## src/rtl/muldiv_unit.sv

```systemverilog
// muldiv_unit: iterative 32-bit MULT/MULTU/DIV/DIVU with HI/LO registers.
// Define MULDIV_DIV_EN to build the divider; otherwise DIV/DIVU are reserved.
module muldiv_unit (
  input  logic        clk,
  input  logic        aclr_n,
  input  logic        start,
  input  logic [2:0]  op,
  input  logic [31:0] src_a,
  input  logic [31:0] src_b,
  output logic        busy,
  output logic        done,
  output logic [31:0] hi,
  output logic [31:0] lo
);
  typedef enum logic [1:0] {IDLE, RUN, FIX} state_t;
  state_t state, state_nx;
  logic [5:0]  cnt;
  logic [63:0] acc, step, prod;
  logic [31:0] b_mag, res_hi, res_lo;
  logic        neg_q, sgn, a_neg, b_neg, accept_md, div_op, go;
  logic [31:0] a_abs, b_abs;
  logic [32:0] mul_sum;
  logic [63:0] mul_nx;
  assign sgn     = ~op[0];
  assign a_neg   = sgn & src_a[31];
  assign b_neg   = sgn & src_b[31];
  assign a_abs   = a_neg ? -src_a : src_a;
  assign b_abs   = b_neg ? -src_b : src_b;
  assign busy    = state != IDLE;
  assign go      = state == IDLE && start && accept_md;
  assign mul_sum = {1'b0, acc[63:32]} + (acc[0] ? {1'b0, b_mag} : 33'd0);
  assign mul_nx  = {mul_sum, acc[31:1]};
  assign prod    = neg_q ? -acc : acc;
`ifdef MULDIV_DIV_EN
  logic        is_div, neg_r;
  logic [33:0] div_diff;
  logic [63:0] div_nx;
  assign accept_md = ~op[2];
  assign div_op    = op[1];
  // Restoring step: the shifted partial remainder needs 33 bits before the compare.
  assign div_diff  = {1'b0, acc[63:31]} - {2'b00, b_mag};
  assign div_nx    = div_diff[33] ? {acc[62:0], 1'b0} : {div_diff[31:0], acc[30:0], 1'b1};
  assign step      = is_div ? div_nx : mul_nx;
  // With a zero divisor the remainder naturally ends as the signed dividend.
  assign res_hi    = is_div ? (neg_r ? -acc[63:32] : acc[63:32]) : prod[63:32];
  assign res_lo    = is_div ? (b_mag == 32'd0 ? 32'hFFFF_FFFF : (neg_q ? -acc[31:0] : acc[31:0])) : prod[31:0];
  always_ff @(posedge clk or negedge aclr_n)
    if (!aclr_n) begin
      is_div <= 1'b0;
      neg_r  <= 1'b0;
    end else if (go) begin
      is_div <= op[1];
      neg_r  <= a_neg;
    end
`else
  assign accept_md = op[2:1] == 2'b00;
  assign div_op    = 1'b0;
  assign step      = mul_nx;
  assign res_hi    = prod[63:32];
  assign res_lo    = prod[31:0];
`endif
  always_comb begin
    state_nx = IDLE;
    if (state == IDLE) state_nx = go ? RUN : IDLE;
    else if (state == RUN) state_nx = cnt == 6'd31 ? FIX : RUN;
  end
  always_ff @(posedge clk or negedge aclr_n)
    if (!aclr_n) state <= IDLE;
    else state <= state_nx;
  always_ff @(posedge clk or negedge aclr_n)
    if (!aclr_n) begin
      cnt   <= '0;
      acc   <= '0;
      b_mag <= '0;
      neg_q <= 1'b0;
      hi    <= '0;
      lo    <= '0;
      done  <= 1'b0;
    end else begin
      done <= state == FIX;
      if (state == IDLE && start && op == 3'b100) hi <= src_a;
      if (state == IDLE && start && op == 3'b101) lo <= src_a;
      if (go) begin
        acc   <= {32'd0, div_op ? a_abs : b_abs};
        b_mag <= div_op ? b_abs : a_abs;
        neg_q <= a_neg ^ b_neg;
        cnt   <= '0;
      end
      if (state == RUN) begin
        acc <= step;
        cnt <= cnt + 6'd1;
      end
      if (state == FIX) begin
        hi <= res_hi;
        lo <= res_lo;
      end
    end
endmodule
```

## config.mk

```make
export PLATFORM = asap7
export DESIGN_NAME = muldiv_unit
export DESIGN_NICKNAME = d
export VERILOG_FILES = /design/src/rtl/muldiv_unit.sv
export SDC_FILE = /design/constraint.sdc
export NUM_CORES = 1
export LEC_CHECK = 0
export BUFFER_PORTS_ARGS = -buffer_cell BUFx4_ASAP7_75t_R
export CORE_MARGIN = 1
export CORE_UTILIZATION = 66
export CORNER = TC
export DETAILED_ROUTE_END_ITERATION = 16
export PLACE_DENSITY_LB_ADDON = 0.12
export SETUP_SLACK_MARGIN = 15.0
export SYNTH_ARGS = -nofsm -noshare
export SYNTH_HDL_FRONTEND = slang
export SYNTH_SLANG_ARGS = --single-unit
export TNS_END_PERCENT = 50
```

## constraint.sdc

```tcl
# times in ps, capacitances in fF
create_clock -name clk -period 1505 [get_ports clk]
set_clock_uncertainty 10 [all_clocks]
set_input_delay 225.75 -clock clk [delete_from_list [all_inputs] [get_ports clk]]
set_output_delay 225.75 -clock clk [all_outputs]
set_load 0.5 [all_outputs]
```

Yosys cells after proc, flatten, opt, wreduce, memory -nomap -nowiden

Cells that the tools add are included.

Bitwise operators: 4
Reduce and logical (&&, ||, !) cells: 10
Equality and inequality tests: 5
Mux-type cells: 16
Add/sub/neg operators: 5

Operators with widths:

| cell                  | number |
|---|---|
| $mux W32              | 7 |
| $mux W64              | 3 |
| $neg A32 Y32          | 2 |
| $neg A64 Y64          | 1 |
| $add A32 B32 Y33      | 1 |
| $mux W6               | 2 |
| $reduce_bool A2 Y1    | 4 |
| $add A6 B1 Y6 const B | 1 |
| $eq A3 B3 Y1 const B  | 2 |
| $eq A6 B5 Y1 const B  | 1 |
| $mux W2               | 3 |
| $logic_and A1 B1 Y1   | 4 |
| $logic_not A2 Y1      | 2 |
| $and A1 B1 Y1         | 2 |
| $eq A2 B1 Y1 const B  | 1 |
| $eq A2 B2 Y1 const B  | 1 |
| $mux W1               | 1 |
| $not A1 Y1            | 1 |
| $xor A1 B1 Y1         | 1 |

Register bits after elaboration: 170
Input port bits: 70

Longest topological paths before layout

Gate-level depths: netlist of run 1.

Word-level depth: 5
Mapped depth: 15
Depth with buffers taken out: 11

Least setup slack after synthesis of run 1

No wires, ideal clock.

Path type: register to register
Start: register acc[0]
End: register acc[49]
Setup slack: 914.9 ps
Library setup time: 19.1 ps
Data arrival time: 560.9 ps
Stages on the path, launching flop included: 16
Clock period less this slack: 590.1 ps
Cells stage by stage: DFFASRHQNx1 > BUFx3 > BUFx3 > BUFx2 > BUFx2 > BUFx2 > NOR2x1 > FAx1 > AOI221x1 > AO221x1 > AO32x1 > AO221x1 > AO21x1 > AO21x1 > XOR2x2 > AO21x1

Cells in the longest elaborated chain, start to end: 3

Ends and longest elaborated chain:

| item                     | line | text |
|---|---|---|
| start: declaration       | 18   | `logic [63:0] acc, step, prod;` |
| start signal: assignment | 84   | `acc <= {32'd0, div_op ? a_abs : b_abs};` |
| start signal: assignment | 90   | `acc <= step;` |
| $mux W32                 | 31   | `assign mul_sum = {1'b0, acc[63:32]} + (acc[0] ? {1'b0, b_mag} : 33'd0);` |
| $add A32 B32 Y33         | 31   |  |
| $mux W64                 | 89   | `if (state == RUN) begin` |

Every way passes these cells.
A chain may end at the register's enable or synchronous reset.

Final worst setup path of run 1

Ends and elaborated chain as after synthesis.

==> results of run 1 <==
## path summary, 6_finish.rpt
kind	slack [ps]	endpoint	from
min reg2reg	64	state[1]$_DFF_PN0_	cnt[5]$_DFFE_PN0P_
min in group asynchronous	149	acc[12]$_DFFE_PN0P_	aclr_n
min	64	state[1]$_DFF_PN0_	cnt[5]$_DFFE_PN0P_
max reg2reg	950	acc[49]$_DFFE_PN0P_	acc[0]$_DFFE_PN0P_
max	950	acc[49]$_DFFE_PN0P_	acc[0]$_DFFE_PN0P_
max in group asynchronous	1140	lo[23]$_DFFE_PN0P_	aclr_n
## registers in the layout (all words and copies together), names as in the netlist
name and flops:
acc 64, b_mag 32, cnt 6, done 1, hi 32, lo 32
neg_q 1, state 2
## power breakdown
group,switching [W],leakage (nW),internal (W),total [W]
Sequential,0.000115,29.8,0.000210,0.000325
Clock,0.0000526,7.21,0.0000614,0.000114
Combinational,0.000265,127,0.000337,0.000603
## cell usage after synthesis
cell / instances / area [um^2]
AND2x2_ASAP7_75t_R: 50 / 4.37
AND3x1_ASAP7_75t_R: 60 / 5.25
AND4x1_ASAP7_75t_R: 48 / 4.90
AND4x2_ASAP7_75t_R: 1 / 0.117
AND5x1_ASAP7_75t_R: 12 / 1.40
AND5x2_ASAP7_75t_R: 3 / 0.875
AO211x2_ASAP7_75t_R: 8 / 1.87
AO21x1_ASAP7_75t_R: 117 / 10.2
AO221x1_ASAP7_75t_R: 9 / 1.31
AO31x2_ASAP7_75t_R: 7 / 1.63
AO32x1_ASAP7_75t_R: 12 / 1.40
AO33x2_ASAP7_75t_R: 2 / 0.292
AOI211x1_ASAP7_75t_R: 4 / 0.700
AOI21x1_ASAP7_75t_R: 74 / 8.63
AOI221x1_ASAP7_75t_R: 1 / 0.204
AOI22x1_ASAP7_75t_R: 2 / 0.292
BUFx2_ASAP7_75t_R: 141 / 10.3
BUFx3_ASAP7_75t_R: 7 / 0.612
BUFx6f_ASAP7_75t_R: 1 / 0.146
DFFASRHQNx1_ASAP7_75t_R: 170 / 64.4
FAx1_ASAP7_75t_R: 1 / 0.204
INVx1_ASAP7_75t_R: 114 / 4.99
MAJx2_ASAP7_75t_R: 17 / 2.23
NAND2x1_ASAP7_75t_R: 137 / 12.0
NOR2x1_ASAP7_75t_R: 39 / 3.41
NOR3x1_ASAP7_75t_R: 16 / 2.57
OA211x2_ASAP7_75t_R: 78 / 9.10
OA21x2_ASAP7_75t_R: 92 / 9.39
OA22x2_ASAP7_75t_R: 7 / 1.02
OA31x2_ASAP7_75t_R: 3 / 0.656
OAI21x1_ASAP7_75t_R: 43 / 5.02
OAI22x1_ASAP7_75t_R: 38 / 5.54
OR2x2_ASAP7_75t_R: 48 / 4.20
OR3x1_ASAP7_75t_R: 82 / 7.17
OR4x1_ASAP7_75t_R: 32 / 3.27
OR5x1_ASAP7_75t_R: 6 / 0.700
TIEHIx1_ASAP7_75t_R: 1 / 0.0437
XNOR2x1_ASAP7_75t_R: 2 / 0.350
XNOR2x2_ASAP7_75t_R: 107 / 17.2
XOR2x2_ASAP7_75t_R: 46 / 7.38
## stage by stage
stage	hold slack (ps)	instances
after global placement	62.0	1936
after floorplan	58.5	1807
after CTS	63.3	1968
after global routing	64.3	1968
final	63.9	1968
after detailed placement	61.8	1936
## cell type report
class                           count  area [um^2]
Tie cell                          170         7.44
Timing Repair Buffer              146         14.9
Inverter                          114         5.02
Clock inverter                      8        0.700
Tap cell                          132         3.85
Sequential cell                   170         64.4
Fill cell                        1707         85.8
Clock buffer                       24         4.37
Multi-Input combinational cell   1204          135
## kinds of logic after synthesis
logic type,after synthesis
simple gates,534
compound gates,497
buf+inv,263
flops,170
xor+xnor,155
fa+ha+maj,18
other cells,1
## critical path, cell delays in order, from the launching register on
cell                     delay [ps]
DFFASRHQNx1_ASAP7_75t_R          76
BUFx6f_ASAP7_75t_R               76
INVx1_ASAP7_75t_R                97
AO221x1_ASAP7_75t_R              52
AO32x1_ASAP7_75t_R               44
AO221x1_ASAP7_75t_R              43
AO21x1_ASAP7_75t_R               37
AO21x1_ASAP7_75t_R               32
XOR2x2_ASAP7_75t_R               35
AO21x1_ASAP7_75t_R               18
## cells in the final DEF, fill, tap and decap left out, types with 4 or more instances in the layout
| cell type | instances |
|---|---|
| AND2x2_ASAP7_75t_R | 50 |
| AND3x1_ASAP7_75t_R | 60 |
| AND4x1_ASAP7_75t_R | 48 |
| AND5x1_ASAP7_75t_R | 12 |
| AO211x2_ASAP7_75t_R | 8 |
| AO21x1_ASAP7_75t_R | 117 |
| AO221x1_ASAP7_75t_R | 9 |
| AO31x2_ASAP7_75t_R | 7 |
| AO32x1_ASAP7_75t_R | 12 |
| AOI211x1_ASAP7_75t_R | 4 |
| AOI21x1_ASAP7_75t_R | 74 |
| BUFx10_ASAP7_75t_R | 19 |
| BUFx3_ASAP7_75t_R | 8 |
| BUFx4_ASAP7_75t_R | 136 |
| DFFASRHQNx1_ASAP7_75t_R | 170 |
| INVx1_ASAP7_75t_R | 113 |
| INVx3_ASAP7_75t_R | 4 |
| MAJx2_ASAP7_75t_R | 17 |
| NAND2x1_ASAP7_75t_R | 137 |
| NOR2x1_ASAP7_75t_R | 39 |
| NOR3x1_ASAP7_75t_R | 16 |
| OA211x2_ASAP7_75t_R | 78 |
| OA21x2_ASAP7_75t_R | 92 |
| OA22x2_ASAP7_75t_R | 7 |
| OAI21x1_ASAP7_75t_R | 43 |
| OAI22x1_ASAP7_75t_R | 38 |
| OR2x2_ASAP7_75t_R | 48 |
| OR3x1_ASAP7_75t_R | 82 |
| OR4x1_ASAP7_75t_R | 32 |
| OR5x1_ASAP7_75t_R | 6 |
| TIEHIx1_ASAP7_75t_R | 170 |
| XNOR2x2_ASAP7_75t_R | 107 |
| XOR2x2_ASAP7_75t_R | 46 |
## layer usage
| metal | vias to the layer above | part of all wire [%] |
|---|---|---|
| M1 | 5951 | - |
| M2 | 9248 | 33 |
| M3 | 1542 | 50 |
| M4 | 99 | 15 |
| M5 | 2 | 1.8 |
| M6 | 0 | 0 |
| M7 | - | 0 |
==> impl_summary.md, run 1 <==
Yosys
The number of unique standard cell types used by synthesis is 40. The netlist area before placement is between 200 and 250 um^2. Synthesis inferred 170 register bits. The synthesized netlist devotes a little under a quarter of its cell area to simple gates. Summing the areas of all compound-gate instances in the mapped netlist gives a little over a quarter of the synthesized area.

Synthesis produced ~1600 cells. After synthesis, flip-flops and latches occupy between 20 and 30% of the total area. The adder and majority gate portion of the synthesized area is 1.13%. Dividing the synthesized area by the synthesized cell count gives ~0.13 um^2. The fraction of synthesized cell area in xor and xnor cells is a little under an eighth. By area, the combinational part of the netlist is dominated by compound AO/OA/AOI/OAI gates. The number of synthesis warnings is 1.

Global route
The via count of the first global-routing pass came to ~14000. The overall overflow remaining after global route is 0. The wire length of the first global-routing pass is a little under 8000 um. The M4 layer usage reported by global route is 3.76%. The total routing usage reported by global routing is between 10% and 20%.

The M2 track utilization from global routing is a little under two fifths. The layer with the highest usage is M2. The maximum number of pins on one net before global-route repair is around 130. Global routing used ~30% of the available M3 tracks.

Clocking
The quantity of gates resized following cts is 0. The worst-skew pair later-pin latency is 88 ps. CTS placed an instance of BUFx4_ASAP7_75t_R at the clock tree root. Clock-pin slew was measured on the worst setup and hold paths at ~18 ps. The clock tree synthesis step divided the H-tree into 4 levels. The number of sinks driven by the clock tree is 170. After clock tree synthesis, the setup repair step added 0 buffers. The maximum clock insertion buffer count is 2. Clock tree synthesis inserted a total of 17 buffers. The clock tree from TritonCTS is built. For this design, the CTS-stage hold fixing added 0 buffers.

Detailed routing
The detailed router put a total of approximately 1700 um of wire on M2. The routed length on M4 is roughly 750 um. After detailed routing, the M3 layer carries around 2600 um of wire. Summed over all layers, the routed wires come to 5180 um. In the routed layout, each cell is associated on average with a via count of between 8 and 9. The pre-antenna-repair detailed-routing pass consisted of 4 iterations. The number of vias in the routed layout is 16800. The DRC violations left is 0. The detail route stage leaves a number of antenna-violating nets equal to 0. The post-detailed-route wirelength per cell is around 2.6 um. The first routing iteration left a little under 600 violations.

Place
The final weighted congestion of routability-driven global placement is ~0.60. The HPWL after detailed placement is 3780 um. The count of buffers inserted at the top-level ports is roughly 140. The total placed instance area is between 200 and 250 um^2. Timing analysis after detailed placement gives a worst setup slack of slightly below 900 ps.

Worst hold path
The min-delay analysis places its worst path in the category reg -> reg. Counting instances, the worst hold path has a depth of 1.

Floorplan
The row count is 66. The initial core utilization is 67.0%. The floorplan step defined a die boundary enclosing 402 um^2. The count of pins on the block boundary is 136. The die outline width is 20.1 um. From bottom edge to top edge, the die measures roughly 20 um.

The core footprint is ~320 um^2.

Pwr
Overall power consumption after layout is estimated at approximately 0.0010 W. IR analysis of the VDD net gives a maximum drop of about 1.5 mV. For this design the static power due to leakage is about 160 nW. For this design the ratio of total power to cell area is 4420 nW/um^2.

Timing
The number of max-slew violations in the final report is 0. Static timing analysis puts the maximum clock frequency at about 1800 MHz. The worst path uses a little under two fifths of the clock period. Setup violations remaining at the end of the flow were counted as 0. The aggregate negative setup slack is 0 ps.

For the finished layout, the period the worst path requires is around 560 ps. Setup repair after global routing left no endpoint under its margin. The relative slew slack is 7.81%. The final hold violation count is 0. The final worst slack is 950 ps. For the pin with the worst max-slew slack, the measured transition is between 200 and 300 ps.

Setup path
The data required time of the critical path is roughly 1600 ps. The cell count of the worst reg-to-reg path is 9. Data arrives at the worst endpoint at roughly 610 ps. The highest net fanout along the worst path is about 120.

The type of origin of the critical path is a flop. The category of the worst setup path capture point is a flop. The worst setup path category is reg -> reg.

Cells and area
The fraction of final layout cells sized beyond drive strength 1 is between 30% and 40%. The cell area after layout is approximately 240 um^2. The fraction of the core area covered by cells at the end of the flow is roughly three quarters. The number of diodes is 0.

The final layout contains 1894 nets. The area added between synthesis and finish is 9.39%.

Flow run
The tool flagged a number of max-cap violations equal to 0.

Run status
The flow ran to the end, and the final reports show no timing, DRC or antenna violations.
Power figures use the tool's default switching activity.
==> inputs of run 2 (changes only) <==
--- a/config.mk
+++ b/config.mk
@@ -5,9 +5,10 @@
 export SDC_FILE = /design/constraint.sdc
 export NUM_CORES = 1
 export LEC_CHECK = 0
+export ABC_AREA = 1
 export BUFFER_PORTS_ARGS = -buffer_cell BUFx4_ASAP7_75t_R
 export CORE_MARGIN = 1
-export CORE_UTILIZATION = 66
+export CORE_UTILIZATION = 62
 export CORNER = TC
 export DETAILED_ROUTE_END_ITERATION = 16
 export PLACE_DENSITY_LB_ADDON = 0.12
==> constraint.sdc (replaced) <==
# times in ps, capacitances in fF
create_clock -name clk -period 530 [get_ports clk]
set_clock_uncertainty 10 [all_clocks]
set_input_delay 79.5 -clock clk [delete_from_list [all_inputs] [get_ports clk]]
set_output_delay 79.5 -clock clk [all_outputs]
set_load 0.5 [all_outputs]
==> impl_summary.md, run 2 <==
Run status
The flow ran to the end, and the final reports show no timing, DRC or antenna violations.

Yosys
Summing the sequential cell areas from Yosys gives about 28% of the chip area. Counting every instance in the synthesized netlist gives around 1900. The commonest cells after synthesis are INVx1_ASAP7_75t_R (284), NOR2x1_ASAP7_75t_R (215), NAND2x1_ASAP7_75t_R (209).

In the synthesized netlist the async set-or-reset flop fraction comes to 100%. Summing every instance area after synthesis gives 228 um^2. In the post-synthesis netlist, the biggest area contributors are DFFASRHQNx1_ASAP7_75t_R (28%), XOR2x2_ASAP7_75t_R (8.4%), NOR2x1_ASAP7_75t_R (8.2%). The average instance in the mapped netlist occupies around 0.12 um^2. By instance count, the leading cell after synthesis is INVx1_ASAP7_75t_R. The area fraction of the dominant cell type after synthesis is roughly 28%. The number of unique standard cell types used by synthesis is 39. The prevailing post-synth register cell is DFFASRHQNx1_ASAP7_75t_R. For this run, the number of Yosys warnings is 1. The cell accounting for the most synthesized area is DFFASRHQNx1_ASAP7_75t_R. The flip-flop and latch count after synthesis is 170.

Clocking
TritonCTS built the clock tree. The clock transition time at the flip-flop clock pins of the worst setup and hold paths is 19 ps. The clock buffer count from CTS is 17. In this run the number of H-tree levels came out at 4. The quantity of gates resized following cts is 0.

The longest clock path from root to sink contains 2 buffers. Clock tree synthesis selected as its root buffer the cell BUFx4_ASAP7_75t_R. The post-CTS repair timing setup buffer count is 0. CTS saw 170 sinks. The worst-skew pair later-pin latency is just over 90 ps.

Cells and area
The flip-flop count of the largest register after layout is 64. acc holds more flip-flops than any other register. Summing all non-filler instances in the final layout gives an area of 255 um^2. The number of diodes is 0. Counting the fill cells in the layout gives between 2000 and 2500. The net count of the finished layout is roughly 2200. Of the cells placed in the final design, the portion with a size suffix greater than 1 is between 20 and 25%. Leaving out fill and tap cells, the most frequent cell in the layout is INVx1_ASAP7_75t_R. Cells fill 70.5% of the core in the end. In the layout the commonest cells are INVx1_ASAP7_75t_R (283), NOR2x1_ASAP7_75t_R (215), NAND2x1_ASAP7_75t_R (209). The area growth from synthesis to layout is 11.8%.

Timing
The worst path uses 85.0% of the clock period. The count of final setup violators is 0. The number of max-slew violations in the final report is 0. Measured against its own limit, the worst slew margin works out to 24.1%. The aggregate negative setup slack is 0 ps. Across all hold checks on the routed design, the worst slack comes to about 9.5 ps. The fmax is 2220 MHz. The final hold violation count is 0. Setup repair after global routing left no endpoint under its margin. For the pin with the worst max-slew slack, the measured transition is approximately 240 ps. The time the final worst path needs with I/O delays and setup is between 400 and 500 ps.

Pwr
VDD sags by at most roughly 3.4 mV. In this run the power density over the cells is 9920 nW/um^2. The leakage power of the design is ~180 nW.

Setup path
The worst setup path is launched from a flop. The highest net fanout along the worst path is 12. The data required time of the critical path is 590 ps. The worst setup path category is reg -> reg. Data on the critical path arrives at its endpoint at slightly above 500 ps. The worst setup path is captured at a flop.

Place
The total placed instance area is ~250 um^2. The final weighted congestion of routability-driven global placement is about 0.66. Input and output buffers added on the ports amount to 135. The HPWL after detailed placement is ~4700 um.

Detailed routing
Dividing the detail-routed via count by the number of cells gives between 7 and 8. After detailed routing, the number of remaining DRC violations is 0. Wires add up to ~5800 um.

The number of vias in the routed layout is between 15000 and 20000. The number of design-rule violations left by the first detailed-router iteration is 380. The number of detailed-route iterations in the first pass is 4. In this run the remaining antenna-violating nets after routing total 0. The post-detailed-route wirelength per cell is around 2.5 um.

Floorplan
The die outline width is about 21 um. The floorplan has 70 rows. The die is between 20 and 25 um tall. The core footprint is ~360 um^2. about 140 I/O pins were placed. The die footprint is ~450 um^2.

The initial core utilization is 63.1%.

Worst hold path
The worst hold-check path type is in -> reg.

Global route
Entering global routing, the biggest net connects between 70 and 80 pins. For this run, the total global-route usage over all layers was measured as about 15%. Summed over all layers, the global routing overflow is 0.

The via count of the first global-routing pass was 16000. The first global-routing pass estimated 8730 um of wire.

Flow run
Across the run, the number of max-cap violations was 0.
-- run 2: through the flow --
step | instances | setup WS [ps] | total power, W
final | 2307 | 79.3 | 0.00253
after global routing | 2307 | 67.9 | 0.00261
after CTS | 2306 | 86.2 | 0.00252
after detailed placement | 2273 | 88.7 | 0.00219
after global placement | 2273 | 94.5 | 0.00217
after floorplan | 2047 | 155 | 0.00193
-- run 2: final cells by class --
cell class,instances,area [um^2],area share [%]
multi-input cells,1342,145,56.8
flip-flops and latches,170,64.4,25.2
repair buffers,161,16.2,6.32
inverters,292,12.9,5.05
tie cells,170,7.44,2.91
well taps,140,4.08,1.60
clock buffers,20,3.92,1.54
clock inverters,12,1.50,0.588
-- run 2: repair_timing --
item                                    4_1_cts  5_1_grt
hold buffers                                  1        1
endpoints found under the hold margin        32        2
endpoints found under the setup margin        0        0
-- run 2: logic make-up (layout without fill, tap and decap cells) --
group           count (synthesis)  in the layout  share of synthesized area [%]
compound gates                525            525                           25.9
other cells                     1            170                         0.0191
flops                         170            170                           28.2
xor+xnor                      127            127                           8.92
buf+inv                       365            485                           8.31
simple gates                  689            689                           28.5
fa+ha+maj                       1              1                         0.0893
-- run 2: power breakdown --
group	total, W	internal [W]	leakage (nW)	switching, W
sequential	0.000697	0.000517	29.3	0.000180
combinational	0.00150	0.000658	143	0.000843
clock	0.000335	0.000167	7.45	0.000169
-- run 2: per-layer routing --
layer / routed length (um) / vias up / global-route usage [%]
M1: - / 6511 / -
M2: 1830 / 9715 / 34.3
M3: 3020 / 1416 / 33.4
M4: 776 / 119 / 3.89
M5: 150 / 2 / 3.34
M6: 0 / 0 / 0
M7: 0 / - / 0
-- run 2: worst max-delay path: stages (launching register included) --
cell and delay, ps:
DFFASRHQNx1_ASAP7_75t_R 119, BUFx3_ASAP7_75t_R 58, NOR2x1_ASAP7_75t_R 32, XOR2x2_ASAP7_75t_R 45
NOR2x1_ASAP7_75t_R 23, NAND2x1_ASAP7_75t_R 25, NOR2x1_ASAP7_75t_R 21, NAND2x1_ASAP7_75t_R 20
AOI21x1_ASAP7_75t_R 14, NOR2x1_ASAP7_75t_R 20, OAI21x1_ASAP7_75t_R 14, OAI21x1_ASAP7_75t_R 16
-- run 2: path summary, 6_finish.rpt --
kind,slack [ps],to,startpoint,cells past startpoint
min in group asynchronous,11,cnt[1]$_DFFE_PN0P_,aclr_n,3
max,79,acc[60]$_DFFE_PN0P_,acc[0]$_DFFE_PN0P_,11
max reg2reg,79,acc[60]$_DFFE_PN0P_,acc[0]$_DFFE_PN0P_,11
min reg2reg,47,lo[12]$_DFFE_PN0P_,lo[12]$_DFFE_PN0P_,1
max in group asynchronous,342,lo[28]$_DFFE_PN0P_,aclr_n,4
min,9,b_mag[31]$_DFFE_PN0P_,src_a[31],3
==> inputs of run 3 (changes only) <==
--- a/config.mk
+++ b/config.mk
@@ -8,7 +8,7 @@
 export ABC_AREA = 1
 export BUFFER_PORTS_ARGS = -buffer_cell BUFx4_ASAP7_75t_R
 export CORE_MARGIN = 1
-export CORE_UTILIZATION = 62
+export CORE_UTILIZATION = 44
 export CORNER = TC
 export DETAILED_ROUTE_END_ITERATION = 16
 export PLACE_DENSITY_LB_ADDON = 0.12
==> impl_summary.md, run 3 (same netlist as run 2, synthesis figures left out) <==
Pwr
Of the total power, registers draw 26.1%. The clock power share is 16.6%. The net switching component of the power is between 0.001 and 0.0015 W.

The internal power summed over all cells is 0.00143 W. The leakage power of the design is approximately 180 nW. Net switching is between 40% and 50% of the power. Power comes to 0.00265 W. The portion of total power attributed to combinational logic is a little under three fifths. IR analysis of the VDD net gives a maximum drop of between 3 and 4 mV. Dividing total power by cell area gives a power density of slightly above 10000 nW/um^2.

Timing
The time the final worst path needs with I/O delays and setup is approximately 460 ps. The final worst-path cycle share is around 86%. At the pin with the least slew margin, the transition time is 239 ps. The count of final setup violators is 0. The aggregate negative setup slack is 0 ps. The fmax is about 2200 MHz. The final hold violation count was 0. Setup repair after global routing left no endpoint under its margin. Headroom to the max-slew limit came out at 25.4%. The number of max-slew violations in the final report came to 0.

Setup path
The data required time of the critical path is approximately 580 ps. The critical path runs through a total of 13 cells. The data arrival time of the critical path is between 500 and 600 ps.

Among all stages on the critical path, the largest delay is contributed by DFFASRHQNx1_ASAP7_75t_R. The worst setup path is captured at a flop. In this design, the stage delay of the slowest critical-path cell is ~78 ps. The setup path with the least slack is of type reg -> reg. Together, buffers and inverters on the worst path number 3. The cell count of the worst reg-to-reg path is 13. STA classifies the critical path startpoint as a flop. The kind of cell with the highest combined delay along the critical path is simple AND/OR/NAND/NOR gates. In this run the worst path has a maximum fanout of 39. The signal on the critical path passes through BUFx24 -> NOR2x2 -> NAND2x2 -> INVx1 -> NOR2x1 -> NAND2x2 -> NOR2x1 -> NAND2x1 -> INVx1 -> AOI21x1 -> OAI21x1 -> AND2x2 -> OAI21x1.

Global route
The overall overflow remaining after global route is 0. Across every metal layer, demand over resource in global routing totals between 10% and 20%. The maximum number of pins on one net before global-route repair is 73. The first global-routing pass estimated 9260 um of wire. The via count of the first global-routing pass is ~16000.

Detailed routing
Wire segments on M4 add up to 563 um in the final route. The number of detailed-route iterations in the first pass is 4. Across all layers, the routed design uses around 18000 vias.

The post-detailed-route wirelength per cell is between 2 and 3 um. In this run, the number of DRC markers left after iteration 0 of detailed routing was 364. The final layout contains routed wiring with a total length of between 6000 and 7000 um. Dividing the detail-routed via count by the number of cells gives 7.52. For this block, wires on M2 add up to 2360 um. The routed length on M3 is ~3300 um.

The post-route antenna net violation count is 0. The DRC violations left is 0.

Clocking
The worst-skew pair later-pin latency is between 80 and 90 ps. Clock tree synthesis inserted a total of 17 buffers. The master cell of the clock root buffer is BUFx8_ASAP7_75t_R.

The maximum clock insertion buffer count is 2. The number of sinks driven by the clock tree is 170. The H-tree depth reported by CTS is 4. Gates resized during post-CTS repair numbered 0. The number of hold buffers added after CTS was 1. The clock transition time at the flip-flop clock pins of the worst setup and hold paths is about 15 ps. The post-CTS repair timing setup buffer count is 0. TritonCTS built the clock tree.

Cells and area
The number of fill cells in the layout is roughly 2800. The net count of the finished layout is around 2200. The most common library cell in the layout ignoring fill and taps is INVx1_ASAP7_75t_R. The area added between synthesis and finish is 13.4%. The fraction of final layout cells sized beyond drive strength 1 is between 20% and 30%. In the layout the commonest cells are INVx1_ASAP7_75t_R (283), NOR2x1_ASAP7_75t_R (215), NAND2x1_ASAP7_75t_R (209). The flip-flop count of the largest register after layout is 64. acc holds more flip-flops than any other register. The repair_antennas step left the layout with diodes totalling 0.

Place
Summed over all nets, the half-perimeter wirelength after detailed placement is approximately 5000 um. The final weighted congestion of routability-driven global placement is between 0.6 and 0.7. The count of buffers inserted at the top-level ports is roughly 140.

Worst hold path
The tightest min-delay check is of the in -> async type.

Floorplan
The row count is 84. The die covers a little over 600 um^2. The floorplan step set the die height to roughly 25 um. The die outline width is ~25 um. Once the floorplan was initialized, standard cells occupied between 40% and 50% of the core. roughly 140 I/O pins were placed. In this run the standard cell core region covers slightly above 500 um^2.

Run status
The run finished with clean final reports.

Flow run
The tool flagged a number of max-cap violations equal to 0.
[run 3: changes by cell type in the layout (fill, tap and decap cells not counted), moves of 2 or more]
cell,change
BUFx10_ASAP7_75t_R,-16
INVx5_ASAP7_75t_R,+2
INVx4_ASAP7_75t_R,-2
BUFx3_ASAP7_75t_R,-5
INVx8_ASAP7_75t_R,-2
BUFx16f_ASAP7_75t_R,+16
BUFx6f_ASAP7_75t_R,+2
[run 3: power by group through the flow]
stage               combinational (W)  clock (W)  sequential [W]
finish                        0.00152   0.000439        0.000692
global route                  0.00158   0.000454        0.000702
CTS                           0.00151   0.000440        0.000692
detailed placement            0.00151          0        0.000698
global placement              0.00150          0        0.000698
floorplan                     0.00129          0        0.000639
[run 3: cell type report]
type / count / area, um^2 / area share [%]
tap: 168 / 4.90 / 1.89
multi-input combinational: 1342 / 145 / 56.0
inverter: 292 / 12.9 / 4.98
clock buffer: 21 / 5.93 / 2.29
clock inverter: 11 / 2.04 / 0.788
tie: 170 / 7.44 / 2.87
sequential: 170 / 64.4 / 24.9
timing repair buffer: 158 / 16.4 / 6.32
[run 3: worst paths after layout]
path                                      start                    to  slack, ps
max                          acc[0]$_DFFE_PN0P_   acc[62]$_DFFE_PN0P_         72
min reg2reg                b_mag[2]$_DFFE_PN0P_  b_mag[2]$_DFFE_PN0P_         51
max reg2reg                  acc[0]$_DFFE_PN0P_   acc[62]$_DFFE_PN0P_         72
min                                      aclr_n    lo[28]$_DFFE_PN0P_          6
min in group clk                       src_b[0]    acc[0]$_DFFE_PN0P_         19
max in group asynchronous                aclr_n    cnt[5]$_DFFE_PN0P_        353
[run 3: stage by stage]
| step | hold slack (ps) | util, % | instance area (um^2) | std cells | setup slack (ps) |
|---|---|---|---|---|---|
| after global routing | 5.24 | 50.2 | 259 | 2332 | 65.7 |
| final | 6.32 | 50.2 | 259 | 2332 | 72.3 |
| after CTS | 9.30 | 50.2 | 259 | 2332 | 107 |
| after detailed placement | 51.1 | 48.7 | 251 | 2299 | 112 |
| after floorplan | 44.8 | - | 236 | 2047 | 155 |
| after global placement | 51.5 | 48.7 | 251 | 2299 | 120 |
[run 3: metal layers]
| layer | global-route usage [%] | vias to the layer above | part of all wire (%) |
|---|---|---|---|
| M5 | 2.15 | 2 | 1.8 |
| M2 | 28.5 | 9946 | 37 |
| M6 | 0 | 2 | 0.063 |
| M4 | 3.17 | 118 | 8.9 |
| M1 | - | 6505 | - |
| M7 | 0 | - | 0 |
| M3 | 26.3 | 961 | 52 |
[run 3: worst register-to-register path: stages, from the launching register on]
cell and delay [ps]:
DFFASRHQNx1_ASAP7_75t_R 78, BUFx24_ASAP7_75t_R 41, NOR2x2_ASAP7_75t_R 88, NAND2x2_ASAP7_75t_R 25
INVx1_ASAP7_75t_R 15, NOR2x1_ASAP7_75t_R 20, NAND2x2_ASAP7_75t_R 21, NOR2x1_ASAP7_75t_R 19
NAND2x1_ASAP7_75t_R 23, INVx1_ASAP7_75t_R 13, AOI21x1_ASAP7_75t_R 24, OAI21x1_ASAP7_75t_R 19
AND2x2_ASAP7_75t_R 24, OAI21x1_ASAP7_75t_R 12
